### config.mk
export PLATFORM = asap7
export DESIGN_NAME = inst_fetch_ras
export DESIGN_NICKNAME = d
export VERILOG_FILES = /design/src/rtl/inst_fetch_ras.sv
export SDC_FILE = /design/constraint.sdc
export NUM_CORES = 1
export LEC_CHECK = 0
export BUFFER_PORTS_ARGS = -buffer_cell BUFx2_ASAP7_75t_R
export CAP_MARGIN = 20
export CORE_MARGIN = 0.75
export CORE_UTILIZATION = 60
export CORNER = WC
export DETAILED_ROUTE_END_ITERATION = 10
export GPL_TIMING_DRIVEN = 0
export PLACE_DENSITY_LB_ADDON = 0.15
export SLEW_MARGIN = 5
export SYNTH_ARGS = -nofsm -noshare
export SYNTH_HDL_FRONTEND = slang
export SYNTH_SLANG_ARGS = --single-unit
### constraint.sdc
# times in ps, capacitances in fF
create_clock -name Clk -period 1270 [get_ports Clk]
set_input_delay 127 -clock Clk [delete_from_list [all_inputs] [get_ports Clk]]
set_output_delay 127 -clock Clk [all_outputs]
set_load 1 [all_outputs]
### src/rtl/inst_fetch_ras.sv
// Program counter / fetch sequencer with absolute+relative branches and a call/return stack.
// Latency: every action lands on ProgCtr at the next Clk edge; no input-to-ProgCtr comb path.
// Backpressure: Stall freezes PC, stack and state for the cycle; the decoder re-presents the request.
//
// Ports:
//   Clk, Reset            clock and synchronous active-high reset
//   Start, StartAddr      load-and-hold the start vector (state LOAD), released into RUN
//   Stall, Halt           freeze for one cycle / stop into HALTED
//   BranchAbs, BranchRel  conditional branches qualified by ALU_flag
//   Call, Ret             push PC+1 and jump / pop and jump via the return-address stack
//   Target                absolute target or signed offset (BranchRel)
//   ProgCtr               registered program counter (instruction ROM address)
//   Running, Done         registered decodes of RUN / HALTED
//   StackDepth, StackErr  valid stack entries / sticky overflow-underflow flag
module inst_fetch_ras #(
    parameter int T = 10,
    parameter int D = 4
) (
    input  logic                   Clk,
    input  logic                   Reset,
    input  logic                   Start,
    input  logic [T-1:0]           StartAddr,
    input  logic                   Stall,
    input  logic                   Halt,
    input  logic                   BranchAbs,
    input  logic                   BranchRel,
    input  logic                   Call,
    input  logic                   Ret,
    input  logic                   ALU_flag,
    input  logic [T-1:0]           Target,
    output logic [T-1:0]           ProgCtr,
    output logic                   Running,
    output logic                   Done,
    output logic [$clog2(D+1)-1:0] StackDepth,
    output logic                   StackErr
);

    localparam int DW = $clog2(D + 1);
    localparam logic [DW-1:0] DEPTH_ONE = DW'(1);
    localparam logic [DW-1:0] DEPTH_MAX = DW'(D);
    localparam logic [T-1:0]  PC_ONE    = T'(1);

    typedef enum logic [1:0] {
        IDLE   = 2'd0,
        LOAD   = 2'd1,
        RUN    = 2'd2,
        HALTED = 2'd3
    } state_t;

    state_t          state, state_nxt;
    logic [T-1:0]    pc_nxt;
    logic [DW-1:0]   depth_nxt;
    logic            err_nxt;
    logic            push;
    logic [T-1:0]    pc_inc;
    logic [T-1:0]    top;
    logic [T-1:0]    stack [D];

    // Increment wraps naturally mod 2^T; this is also the return address.
    assign pc_inc = ProgCtr + PC_ONE;

    // Top-of-stack select written as a compare loop so the index width
    // never has to match the array bound exactly.
    always_comb begin
        top = '0;
        for (int i = 0; i < D; i++) begin
            if (DW'(i) == (StackDepth - DEPTH_ONE)) begin
                top = stack[i];
            end
        end
    end

    always_comb begin
        state_nxt = state;
        pc_nxt    = ProgCtr;
        depth_nxt = StackDepth;
        err_nxt   = StackErr;
        push      = 1'b0;

        if (Start) begin
            // Start overrides everything except Reset, including Stall.
            state_nxt = LOAD;
            pc_nxt    = StartAddr;
            depth_nxt = '0;
            err_nxt   = 1'b0;
        end else begin
            unique case (state)
                IDLE:   ;
                LOAD:   state_nxt = RUN;
                RUN: begin
                    if (!Stall) begin
                        if (Halt) begin
                            state_nxt = HALTED;
                        end else if (Ret) begin
                            if (StackDepth != '0) begin
                                pc_nxt    = top;
                                depth_nxt = StackDepth - DEPTH_ONE;
                            end else begin
                                err_nxt   = 1'b1;
                                state_nxt = HALTED;
                            end
                        end else if (Call) begin
                            if (StackDepth != DEPTH_MAX) begin
                                push      = 1'b1;
                                pc_nxt    = Target;
                                depth_nxt = StackDepth + DEPTH_ONE;
                            end else begin
                                err_nxt   = 1'b1;
                                state_nxt = HALTED;
                            end
                        end else if (BranchAbs && ALU_flag) begin
                            pc_nxt = Target;
                        end else if (BranchRel && ALU_flag) begin
                            // Two's-complement offset: plain T-bit add gives the signed result mod 2^T.
                            pc_nxt = ProgCtr + Target;
                        end else begin
                            pc_nxt = pc_inc;
                        end
                    end
                end
                HALTED: ;
                default: state_nxt = IDLE;
            endcase
        end
    end

    always_ff @(posedge Clk) begin
        if (Reset) begin
            state      <= IDLE;
            ProgCtr    <= '0;
            StackDepth <= '0;
            StackErr   <= 1'b0;
            Running    <= 1'b0;
            Done       <= 1'b0;
        end else begin
            state      <= state_nxt;
            ProgCtr    <= pc_nxt;
            StackDepth <= depth_nxt;
            StackErr   <= err_nxt;
            // Decoded from the next state so the flags track the state register exactly.
            Running    <= (state_nxt == RUN);
            Done       <= (state_nxt == HALTED);
        end
    end

    // Stack storage needs no reset: entries at or above StackDepth are never read.
    always_ff @(posedge Clk) begin
        if (push) begin
            for (int i = 0; i < D; i++) begin
                if (DW'(i) == StackDepth) begin
                    stack[i] <= pc_inc;
                end
            end
        end
    end

endmodule

Yosys cells after proc, flatten, opt, wreduce, memory -nomap -nowiden
Memory sizes are Yosys's and may differ from the RTL's.
Index checks and enable logic that the tools add are counted.
{ "totals": {"out_inout_bits": 16, "ramBits": 40, "latch_bits": 0, "ff_bits": 18, "rom_bits": 0, "elab_cells": 104, "mem_count": 1, "inputBits": 30} }
{ "mem_list": {"columns": ["memory", "words", "width", "read_ports", "rd_clocked_by_memory_dff", "wr", "line", "text"], "rows": [
  ["stack", 4, 10, 4, 0, 1, "57", "logic [T-1:0] stack [D];"]
]} }
{ "op_classes": {"n_reduce_logical": 15, "eq_ne": 18, "multipliers": 0, "n_addsub": 4, "mux": 58, "magnitude_cmp": 0, "div": 0, "bitwise": 2, "n_shift": 0} }
{ "ops": {"columns": ["operator", "n"], "rows": [
  ["$mux 10", 17],
  ["$reduce_or 10->1", 3],
  ["$mux 1", 26],
  ["$mux 2", 10],
  ["$eq 2x3->1 const A", 4],
  ["$mux 3", 4],
  ["$reduce_and 6->1", 2],
  ["$add 10x1->10 const B", 1],
  ["$add 10x10->10", 1],
  ["$ne 2x2->1 const B", 4],
  ["$eq 1x3->1 const A", 2],
  ["$eq 2x2->1 const B", 3],
  ["$logic_not 3->1", 2],
  ["$reduce_bool 2->1", 3],
  ["$reduce_and 5->1", 1],
  ["$ne 4x2->1 const B", 1],
  ["$pmux 2 s2", 1],
  ["$add 3x1->3 const B", 1],
  ["$ne 3x2->1 const B", 1],
  ["$ne 3x3->1 const B", 1],
  ["$reduce_bool 3->1", 1],
  ["$sub 3x1->3 const B", 1],
  ["$eq 2x1->1 const B", 1],
  ["$logic_and 1x1->1", 2],
  ["3 further kinds", 4]
]} }

Depth between registers and ports, before layout
Gate-level depths: netlist (run 1).
{ "logic_depth": {"word_depth": 14, "ltp_mapped": 13, "depth_no_buf": 11} }

Worst setup path before layout (run 1)
OpenSTA, ideal clock, no wires.
{ "synth_path": {"path_kind": "reg2reg", "startpoint": "reg ProgCtr[0]", "endpoint": "reg ProgCtr[4]", "setup_time_ps": 8.5, "synth_period_minus_slack_ps": 585.5, "n_path_buf": 2, "path_slack_ps": 684.5, "required_time_ps": 1261.5, "arrival_ps": 577.0, "path_stages_with_launch": 14, "cell_sequence": "DFFHQNx1 BUFx6f INVx3 AND2x2 FAx1 MAJx2 MAJx2 XNOR2x2 AO21x1 XNOR2x2 AO21x1 AO221x1 OA211x2 BUFx2"} }
{ "synth_between": {"elab_chain_cells": 9, "elab_cells_between_ends": 10, "classes_between": "add/sub (2); mux (8)"} }
{ "synth_lines": {"columns": ["item", "line", "text"], "rows": [
  ["start, declared", "31", "output logic [T-1:0] ProgCtr,"],
  ["start signal, assigned", "137", "ProgCtr <= pc_nxt;"],
  ["$add 10x1->10 or $add 10x10->10 (tied branches)", "60, 115", null],
  ["$mux 10 *", "113", "end else if (BranchRel && ALU_flag) begin"],
  ["$mux 10 *", "111", "end else if (BranchAbs && ALU_flag) begin"],
  ["$mux 10 *", "102", "end else if (Call) begin"],
  ["$mux 10 *", "94", "end else if (Ret) begin"],
  ["$mux 10 *", "92", "if (Halt) begin"],
  ["$mux 10 *", "91", "if (!Stall) begin"],
  ["$mux 10 *", "87", "unique case (state)"],
  ["$mux 10 *", "80", "if (Start) begin"]
]} }
Mark *: on every way between the ends. The rest lies on a longest branch, timed or not. The select of a mux whose other input is x is not followed.
A chain may end at the register's enable or synchronous reset.

Worst setup path in the final report (run 1)
{ "layout_path": {"startpoint": "reg ProgCtr[1]", "endpoint": "reg ProgCtr[4]"} }
The elaborated chain is that of the path after synthesis.

==> results of run 1 <==
==> layout by cell type (no fill, tap or decap), drive strengths merged <==
cell / Yosys / layout
BUF: 35 / 88
DFFHQN: 58 / 58
AO21: 54 / 54
OA21: 42 / 42
INV: 36 / 40
NAND2: 39 / 39
AND2: 32 / 32
NOR2: 27 / 27
OR3: 18 / 18
OA211: 17 / 17
XNOR2: 17 / 17
AO221: 12 / 12
OAI21: 11 / 11
AND3: 11 / 11
AOI21: 5 / 5
OAI22: 5 / 5
OR2: 5 / 5
MAJ: 4 / 4
OA22: 4 / 4
OR4: 3 / 3
AND4: 3 / 3
XOR2: 3 / 3
AOI211: 2 / 2
AO222: 2 / 2
AOI22: 1 / 1
OA31: 1 / 1
OA33: 1 / 1
NAND3: 1 / 1
AO32: 1 / 1
FA: 1 / 1
==> final timing paths <==
kind,startpoint,end,slack [ps],depth (start not counted)
setup / recovery,ProgCtr[1],ProgCtr[4],649,11
hold reg to reg,stack[2][5],stack[2][5],94,2
hold / removal,Reset,ProgCtr[1],63,3
setup reg to reg,ProgCtr[1],ProgCtr[4],649,11
==> critical path, cell delays in order (launching register included) <==
cell      delay [ps]
DFFHQNx1         114
INVx1             53
FAx1              59
MAJx2             60
MAJx2             46
XNOR2x2           44
AO21x1            29
XNOR2x2           53
AO21x1            30
AO221x1           43
OA211x2           57
BUFx2             31
==> cell families (layout without fill, tap and decap cells) <==
kind of cell,after synthesis,count (layout),synth area share
buffers and inverters,71,128,0.0783
AND/OR/NAND/NOR,139,139,0.225
XOR/XNOR,20,20,0.0594
adder cells (fa/ha/maj),5,5,0.0133
flip-flops,58,58,0.309
AO/OA/AOI/OAI,158,158,0.315
==> power breakdown <==
part           switching [mW]  internal, mW  total, mW
Clock                  0.0190        0.0209     0.0399
Combinational         0.00947        0.0110     0.0210
Sequential            0.00104        0.0439     0.0451
Total                  0.0295        0.0758      0.106
==> registers in the layout, summed over array words and instances, names as in the netlist <==
register,cells
Running,1
stack,40
StackErr,1
Done,1
state,2
ProgCtr,10
StackDepth,3
==> per-stage QoR <==
step / area, µm² / power (mW)
after floorplan: 54.7 / 0.0637
after global routing: 61.9 / 0.108
after CTS: 61.9 / 0.106
after detailed placement: 59.8 / 0.0679
after global placement: 59.8 / 0.0676
final: 61.9 / 0.106
==> cells in the mapped netlist <==
master	n	area share
OA22x2	4	0.011
OR2x2	5	0.0080
BUFx2	32	0.043
OR4x1	3	0.0056
XOR2x2	3	0.0088
OA21x2	42	0.078
XNOR2x1	3	0.0096
AND2x2	32	0.051
NAND2x1	39	0.062
OR3x1	18	0.029
AO221x1	12	0.032
AO32x1	1	0.0021
OA211x2	17	0.036
AND3x1	11	0.018
INVx2	2	0.0021
NOR2x1	27	0.043
BUFx3	2	0.0032
AOI21x1	5	0.011
FAx1	1	0.0037
AND4x1	3	0.0056
DFFHQNx1	58	0.31
AOI211x1	2	0.0064
AO222x2	2	0.0064
INVx1	33	0.026
OA33x2	1	0.0027
AOI22x1	1	0.0027
INVx3	1	0.0013
OAI22x1	5	0.013
AO21x1	54	0.086
OAI21x1	11	0.023
MAJx2	4	0.0096
OA31x2	1	0.0040
XNOR2x2	14	0.041
NAND3x1	1	0.0029
BUFx6f	1	0.0027
==> routing by layer <==
layer	track usage	up-vias
M1	-	1652
M2	0.294	2296
M3	0.226	301
M4	0.0234	44
M5	0.0229	0
M6	0	0
M7	0	-
==> cell type report <==
class,instances,share of cell area
Tap cell,70,0.0330
Inverter,36,0.0264
Buffer,35,0.0429
Clock inverter,4,0.00707
Multi-Input combinational cell,322,0.542
Timing Repair Buffer,41,0.0483
Clock buffer,12,0.0266
Sequential cell,58,0.273
==> summary.txt, run 1 <==
Outcome
  – Status: complete, no violations

CTS
  – Hold bufs inserted after CTS: 0
  – Max Root-Sink Buffers: 2
  – H-tree depth: 3
  – Sink Count: 58
  – Post-cts sizing count: 0
  – Number of CTS-inserted buffers: 9
  – CTS tree: done
  – Root buf cell: BUFx2
  – Post-CTS setup buffers: 0
  – Skew-Pair Late Insertion Delay: between 90 and 100 ps
  – Clk pin slew, worst setup/hold paths: about 56 ps

Routing
  – Routed M3 length: about 550 µm
  – Via density: 7.43
  – Post-DR wirelength/cell: between 1.5 and 2 µm
  – Final ANT Viol Nets: 0
  – Vias: 4293
  – Wire length on M4: about 130 µm
  – DRT iter0 DRCs: ~110
  – Initial DRT Pass Iterations: 4
  – WL M2: between 400 and 500 µm
  – Max Used Layer: M5
  – Drc violations: 0
  – Final wirelength: between 1000 and 1500 µm

Logic synthesis
  – Yosys warns: 1
  – #FFs+latches synth: a little under 60
  – Register area share after synthesis: 0.309
  – Cells after Synth: approximately 450
  – Mapped Nets: slightly below 500
  – Cell Area, Synth: about 55 µm²
  – Syn_area_per_cell: about 0.12 µm²
  – Yosys cell types: 35

Floorplan
  – Die H: approximately 11 µm
  – Die footprint: 122 µm²
  – Area of the core: 89.8 µm²
  – Rows: 35
  – # IOs: 46
  – Die width: between 10 and 15 µm
  – Initial Util: 0.610

GRT
  – First-pass GRT wire length: ~1800 µm
  – Vias in the first global route: ~3900
  – Pin count of the biggest net entering global routing: 13
  – Tot GR Track Use: 0.116
  – GRT overflow: 0

Timing
  – Peak Freq: 1.61 GHz
  – Final setup violation count: 0
  – Worst rel slew slack: 0.606
  – Unrepaired setup endpoints after global routing: false
  – Final Skew: approximately 11 ps
  – Hold_ws: between 60 and 70 ps
  – Final hold violations: 0
  – Total negative slack: 0 ps
  – Tcrit/Tclk final: 0.489
  – Slew Limit Fails: 0
  – Worst-margin pin slew: 126 ps
  – Fin crit period: ~620 ps
  – Final Worst Setup Slack: approximately 650 ps

Final layout
  – Seq. cell area: 16.9 µm²
  – Area Overhead vs Synth: 13.0%
  – Area of the multi-input gates: 33.5 µm²
  – # fillers: 516
  – Layout cell share with drive strength beyond 1: 0.433
  – Final Net Count: roughly 530
  – Layout Cells excl Fill: ~580
  – Diodes inserted: 0
  – Final core occ: 0.689

Place
  – # port buffers: 41
  – Number of instances in the placed design: roughly 560
  – Hpwl dp: 876 µm
  – RePlAce Congestion: 0.591
  – Setup WS pre-CTS: 628 ps

Run
  – Max_cap viols: 0

Worst hold path
  – Hold Crit Class: in -> reg

Critical path
  – Max FO, Critical Path: 5
  – Crit path capture type: flop
  – Worst path arrival time: just over 700 ps
  – Worst Setup Start Kind: flop
  – WP data required: around 1400 ps
  – Kind of critical path: reg -> reg

Pwr
  – Pleak: 808 nW
  – Power Density: 1720 mW/mm²
  – Worst vdd rail ir drop: between 0.9 and 1 mV
Note: power is estimated with default switching activity, not from simulation.
==> run 2: changes to the inputs <==
ABC_AREA = 1   (was unset)
CORE_UTILIZATION = 59   (was 60)
clock period = 600 ps   (was 1270 ps; I/O delays follow)
==> summary.txt, run 2 <==
Routing
  – Vias: 3976 (-7.4%)
  – Via density: 6.90 (-7.1%)
  – Drc violations: 0 (unchanged)
  – Final ANT Viol Nets: 0 (unchanged)
  – Post-DR wirelength/cell: 1.90 µm (-4.0%)
  – Final wirelength: 1090 µm (-4.3%)
  – Initial DRT Pass Iterations: 4 (unchanged)
  – DRT iter0 DRCs: 90 (-16%)

Place
  – Hpwl dp: 822 µm (-6.1%)
  – RePlAce Congestion: 0.575 (-2.8%)
  – # port buffers: 43 (+4.9%)
  – Setup WS pre-CTS: 61.9 ps (-566 ps)

Final layout
  – Commonest non-fill, non-tap cell in the layout: BUFx2
  – Max FFs per register: 40 (unchanged)
  – Diodes inserted: 0 (unchanged)
  – Final Net Count: 532 (-0.37%)
  – Top reg by flops: stack
  – Top Registers: stack (40), ProgCtr (10), StackDepth (3)
  – Layout cell share with drive strength beyond 1: 0.336 (-0.0971)
  – Area Overhead vs Synth: 14.5%
  – Most frequent cells in the layout: BUFx2, NOR2x1, DFFHQNx1

Critical path
  – CP max stage delay: 83 ps (-31 ps)
  – WP data required: 672 ps (-695 ps)
  – Delay-heaviest family, CP: compound AO/OA/AOI/OAI gates
  – Crit path cell chain: BUFx3 -> INVx1 -> NAND2x1 -> INVx1 -> FAx1 -> NOR2x1 -> OAI22x1 -> OA21x2 -> XNOR2x2 -> AO21x1 -> AOI21x1 -> OAI21x1 -> AOI21x1
  – Slowest cell on crit path: DFFHQNx1
  – Number of buffers and inverters on the critical path: 3 (+1)
  – Max FO, Critical Path: 10 (+5)
  – Crit path capture type: flop
  – Worst path arrival time: 620 ps (-98 ps)
  – Kind of critical path: reg -> reg
  – Worst Setup Start Kind: flop

Logic synthesis
  – Adder-Cell Fraction of Synth Area: 0.0111 (-0.00221)
  – FFs w/ async S/R, synth: 0 (unchanged)
  – Area fraction in compound gates after synthesis: 0.307 (-0.00835)
  – Top cell type by total area after synthesis: DFFHQNx1
  – Top FF cell, synth: DFFHQNx1
  – #FFs+latches synth: 58 (unchanged)
  – Yosys warns: 1 (unchanged)
  – Cells after Synth: 443 (-1.8%)
  – Post-synth top area share: 0.314 (+0.00536)
  – XOR/XNOR Fraction of Synth Area: 0.0566 (-0.00276)
  – Count leader, synth: NOR2x1
  – Top post-synthesis cells by count: NOR2x1, DFFHQNx1, AO21x1, INVx1, AOI21x1
  – Cell Area, Synth: 53.8 µm² (-1.7%)
  – Mapped Nets: 474 (-1.7%)
  – Yosys cell types: 34 (-2.9%)
  – Largest family of logic cells by synthesized area: compound AO/OA/AOI/OAI gates
  – Register area share after synthesis: 0.314 (+0.00536)
  – Post-synthesis simple-gate area fraction: 0.233 (+0.00824)
  – Synth top area cells: DFFHQNx1, NOR2x1, AO21x1
  – Syn_area_per_cell: 0.121 µm² (about the same)

Floorplan
  – Rows: 35 (unchanged)
  – # IOs: 46 (unchanged)
  – Initial Util: 0.599 (-0.0104)
  – Die H: 11.1 µm (about the same)
  – Die footprint: 122 µm² (about the same)
  – Die width: 11.1 µm (about the same)
  – Area of the core: 89.8 µm² (unchanged)

CTS
  – Number of CTS-inserted buffers: 9 (unchanged)
  – Root buf cell: BUFx2
  – Post-CTS setup buffers: 0 (unchanged)
  – H-tree depth: 3 (unchanged)
  – Max Root-Sink Buffers: 2 (unchanged)
  – Skew-Pair Late Insertion Delay: 95 ps (-5 ps)
  – Clk pin slew, worst setup/hold paths: 54 ps (-3 ps)
  – Sink Count: 58 (unchanged)
  – CTS tree: done

Timing
  – Fin crit period: 548 ps (-73.1 ps)
  – Unrepaired setup endpoints after global routing: false
  – Worst-margin pin slew: 123 ps (-3.63 ps)
  – Final setup violation count: 0 (unchanged)
  – Worst rel slew slack: 0.617 (+0.0113)
  – Tcrit/Tclk final: 0.913 (+0.424)
  – Peak Freq: 1.83 GHz (+13%)
  – Final Worst Setup Slack: 52.1 ps (-597 ps)
  – Final hold violations: 0 (unchanged)
  – Slew Limit Fails: 0 (unchanged)
  – Total negative slack: 0 ps (unchanged)
  – Final Skew: 9.76 ps (-1.15 ps)

GRT
  – GR M4 Demand/Resource: 0.0220 (-0.00132)
  – GRT overflow: 0 (unchanged)
  – Pin count of the biggest net entering global routing: 12 (-1)
  – M3 Resource Use GR: 0.239 (+0.0134)
  – First-pass GRT wire length: 1770 µm (-3.4%)
  – Tot GR Track Use: 0.113 (-0.00329)
  – Vias in the first global route: 3841 (-0.47%)
  – M2 usage: 0.256 (-0.0377)
  – Most Crowded Layer GR: M2

Outcome
  – Status: complete, no violations

Pwr
  – Worst vdd rail ir drop: 1.75 mV (+80%)
  – Pleak: 752 nW (-6.9%)
  – Power Density: 3780 mW/mm² (+120%)

Run
  – Max_cap viols: 0 (unchanged)

Worst hold path
  – Hold Crit Class: in -> reg
==> run 2: cells by family (layout without fill, tap and decap cells) <==
| kind of cell | Yosys count | after routing |
|---|---|---|
| fa+ha+maj | 4 | 4 |
| xor+xnor | 19 | 19 |
| buf+inv | 74 | 137 |
| compound gates | 153 | 153 |
| flops | 58 | 58 |
| simple gates | 135 | 135 |
==> run 2: cell type report <==
type,count,area [µm²]
multi-input cells,311,32.7
fillers,522,28.2
flip-flops and latches,58,16.9
repair buffers,47,3.43
inverters,55,2.49
clock buffers,14,2.14
well taps,70,2.04
plain buffers,19,1.71
clock inverters,2,0.190
==> run 2: timing repair <==
action,CTS,global route
endpoints found under the hold margin,3,0
gates resized for setup,0,0
hold buffers,4,0
==> run 2: tightest hold or removal path: stages <==
cell     delay, ps
BUFx2           23
INVx1           10
AO21x1          26
AOI21x1         12
==> run 2: final timing paths <==
path	startpoint	endpoint	slack, ps	cells past startpoint
min	StartAddr[3]	ProgCtr[3]	6	4
max reg2reg	ProgCtr[0]	ProgCtr[6]	52	13
max	ProgCtr[0]	ProgCtr[6]	52	13
min reg2reg	stack[0][8]	stack[0][8]	78	1
==> run 2: where the power goes <==
group | internal [mW] | switching, mW
Clock | 0.0558 | 0.0369
Combinational | 0.0205 | 0.0229
Sequential | 0.0932 | 0.00253
==> run 2: metrics by stage <==
| step | total power [mW] | hold slack (ps) | std cells | utilization | instance area (µm²) |
|---|---|---|---|---|---|
| after floorplan | 0.135 | 72.0 | 443 | - | 53.8 |
| after global placement | 0.143 | 76.8 | 556 | 0.657 | 59.0 |
| after detailed placement | 0.143 | 77.4 | 556 | 0.657 | 59.0 |
| after CTS | 0.232 | 6.80 | 576 | 0.686 | 61.6 |
| after global routing | 0.238 | 4.72 | 576 | 0.686 | 61.6 |
| final | 0.233 | 6.12 | 576 | 0.686 | 61.6 |
==> run 2: per-layer routing <==
layer	routed length (µm)	share of wire
M4	76	0.070
M5	26	0.024
M7	0	0
M2	434	0.40
M6	0	0
M3	555	0.51
==> run 3: changes to the inputs <==
SLEW_MARGIN = 40   (was 5)
clock period = 510 ps   (was 600 ps; I/O delays follow)
==> summary.txt, run 3 (synthesis results as in run 2) <==
CTS
  – Clk pin slew, worst setup/hold paths: 52 ps (about the same)
  – Number of CTS-inserted buffers: 9 (unchanged)
  – H-tree depth: 3 (unchanged)
  – Sink Count: 58 (unchanged)
  – Root buf cell: BUFx2
  – Max Root-Sink Buffers: 2 (unchanged)
  – Skew-Pair Late Insertion Delay: 93 ps (-2 ps)
  – CTS tree: done

Critical path
  – CP endpoint: ProgCtr[6]
  – Worst R2R Start: ProgCtr[0]
  – Max FO, Critical Path: 3 (-7)
  – Worst Setup Start Kind: flop
  – Critical R2R Capture: ProgCtr[6]
  – Setup crit start: ProgCtr[0]
  – Kind of critical path: reg -> reg
  – WP data required: 580 ps (-92 ps)
  – Crit path capture type: flop
  – Worst path arrival time: 580 ps (-40 ps)
  – Worst R2R Path Depth: 12 (-1)
  – R2R Setup Slk: 0.4 ps (-52 ps)

Place
  – Area post-placement: 59.0 µm² (unchanged)
  – Number of instances in the placed design: 556 (unchanged)
  – RePlAce Congestion: 0.575 (unchanged)
  – Hpwl dp: 822 µm (unchanged)
  – # port buffers: 43 (unchanged)

Floorplan
  – Die width: 11.1 µm (unchanged)
  – # IOs: 46 (unchanged)
  – Rows: 35 (unchanged)
  – Die H: 11.1 µm (unchanged)
  – Area of the core: 89.8 µm² (unchanged)
  – Die footprint: 122 µm² (unchanged)
  – Initial Util: 0.599 (unchanged)

Routing
  – DRT iter0 DRCs: 98 (+8.9%)
  – Vias: 4073 (+2.4%)
  – Drc violations: 0 (unchanged)
  – Initial DRT Pass Iterations: 3 (-1)
  – Final ANT Viol Nets: 0 (unchanged)
  – Post-DR wirelength/cell: 1.86 µm (-2.1%)
  – Final wirelength: 1110 µm (+1.6%)
  – Via density: 6.81 (-1.3%)

GRT
  – First-pass GRT wire length: 1770 µm (unchanged)
  – GRT overflow: 0 (unchanged)
  – Vias in the first global route: 3883 (+1.1%)
  – Most Crowded Layer GR: M2
  – M2 usage: 0.252 (-0.00424)
  – Pin count of the biggest net entering global routing: 20 (+8)
  – Tot GR Track Use: 0.113 (about the same)
  – M3 Resource Use GR: 0.239 (-0.000253)
  – GR M4 Demand/Resource: 0.0227 (+0.000658)

Timing
  – Final hold violations: 0 (unchanged)
  – Unrepaired setup endpoints after global routing: true
  – Slew Limit Fails: 0 (unchanged)
  – Worst-margin pin slew: 125 ps (+2.73 ps)
  – Peak Freq: 1.96 GHz (+7.5%)
  – Final Skew: 9.83 ps (+0.0716 ps)
  – Worst rel slew slack: 0.608 (-0.00854)
  – Final setup violation count: 0 (unchanged)
  – Tcrit/Tclk final: 0.999 (+0.0861)
  – Total negative slack: 0 ps (unchanged)
  – Fin crit period: 510 ps (-38.3 ps)

Final layout
  – Max FFs per register: 40 (unchanged)
  – Most frequent cells in the layout: BUFx2, NOR2x1, DFFHQNx1
  – Commonest non-fill, non-tap cell in the layout: BUFx2
  – Area Overhead vs Synth: 18.2%
  – Top reg by flops: stack
  – Final core occ: 0.708 (+0.0222)
  – Final Net Count: 554 (+4.1%)
  – Post-route cell area: 63.6 µm² (+3.2%)
  – # fillers: 509 (-2.5%)
  – Diodes inserted: 0 (unchanged)
  – Top Registers: stack (40), ProgCtr (10), StackDepth (3)
  – Layout Cells excl Fill: 598 (+3.8%)
  – Layout cell share with drive strength beyond 1: 0.369 (+0.0333)

Pwr
  – Power, Total: 0.275 mW (+18%)
  – Power Density: 4330 mW/mm² (+15%)
  – Pleak: 793 nW (+5.5%)
  – Worst vdd rail ir drop: 2.05 mV (+18%)

Outcome
  – Status: complete, no violations

Run
  – Max_cap viols: 0 (unchanged)

Worst hold path
  – Hold Crit Class: in -> reg
==> run 3: cell types whose count changed in the layout (fill, tap and decap cells not counted) <==
cell | before | now
BUFx2 | 69 | 86
NOR2x1 | 62 | 61
NOR2x2 | 1 | 2
AND2x2 | 12 | 11
INVx1 | 49 | 48
BUFx3 | 4 | 6
AND2x4 | 2 | 3
INVx2 | 6 | 7
OR4x1 | 3 | 2
OR4x2 | 0 | 1
BUFx6f | 1 | 4
==> run 3: metal layers <==
layer  share of wire  wire length [µm]
M7                 0                 0
M6                 0                 0
M5             0.026                29
M4             0.077                86
M3              0.51               567
M2              0.38               426
==> run 3: per-stage QoR <==
stage | setup slack, ps | hold WS (ps)
3_3_place_gp | -23.2 | 76.8
3_5_place_dp | -28.1 | 77.4
2_1_floorplan | 5.08 | 63.0
6_report | 0.394 | 9.41
5_1_grt | -15.7 | 2.11
4_1_cts | -13.1 | 0.604
==> run 3: where the power goes <==
| group | internal, mW | leakage (nW) | switching (mW) |
|---|---|---|---|
| clock | 0.0657 | 44.2 | 0.0429 |
| sequential | 0.110 | 181 | 0.00294 |
| combinational | 0.0257 | 569 | 0.0277 |
| total | 0.201 | 793 | 0.0735 |
==> run 3: repair_timing <==
action | 4_1_cts | 5_1_grt
hold endpoints to repair | 4 | 1
setup buffers | 12 | 11
setup endpoints to repair | 33 | 16
resized for setup | 2 | 3
pin swaps | 6 | 9
hold buffers | 5 | 1
==> run 3: worst min path at each step <==
stage,depth (start not counted),slack (ps),startpoint,end
finish,5,9,StartAddr[9],ProgCtr[9]
global route,5,2,StartAddr[8],ProgCtr[8]
CTS,4,0.6,StartAddr[4],ProgCtr[4]
detailed placement,1,77,stack[0][8],stack[0][8]
global placement,1,77,stack[0][8],stack[0][8]
floorplan,2,63,StartAddr[1],ProgCtr[1]
==> run 3: critical path, stage by stage (launching register included) <==
cell      delay [ps]
DFFHQNx1          94
INVx1             24
NAND2x1           28
INVx1             23
FAx1              47
NOR2x1            42
OAI22x1           36
OA21x2            43
XNOR2x2           51
AO21x1            34
AOI21x1           23
OAI21x1           19
AOI21x1           20
==> run 3: layout make-up <==
class	count	area, µm²	area share
clock buffers	14	2.14	0.0337
repair buffers	72	5.51	0.0866
well taps	70	2.04	0.0321
plain buffers	16	1.47	0.0231
clock inverters	2	0.190	0.00298
multi-input cells	311	32.8	0.516
inverters	55	2.51	0.0394
flip-flops and latches	58	16.9	0.266
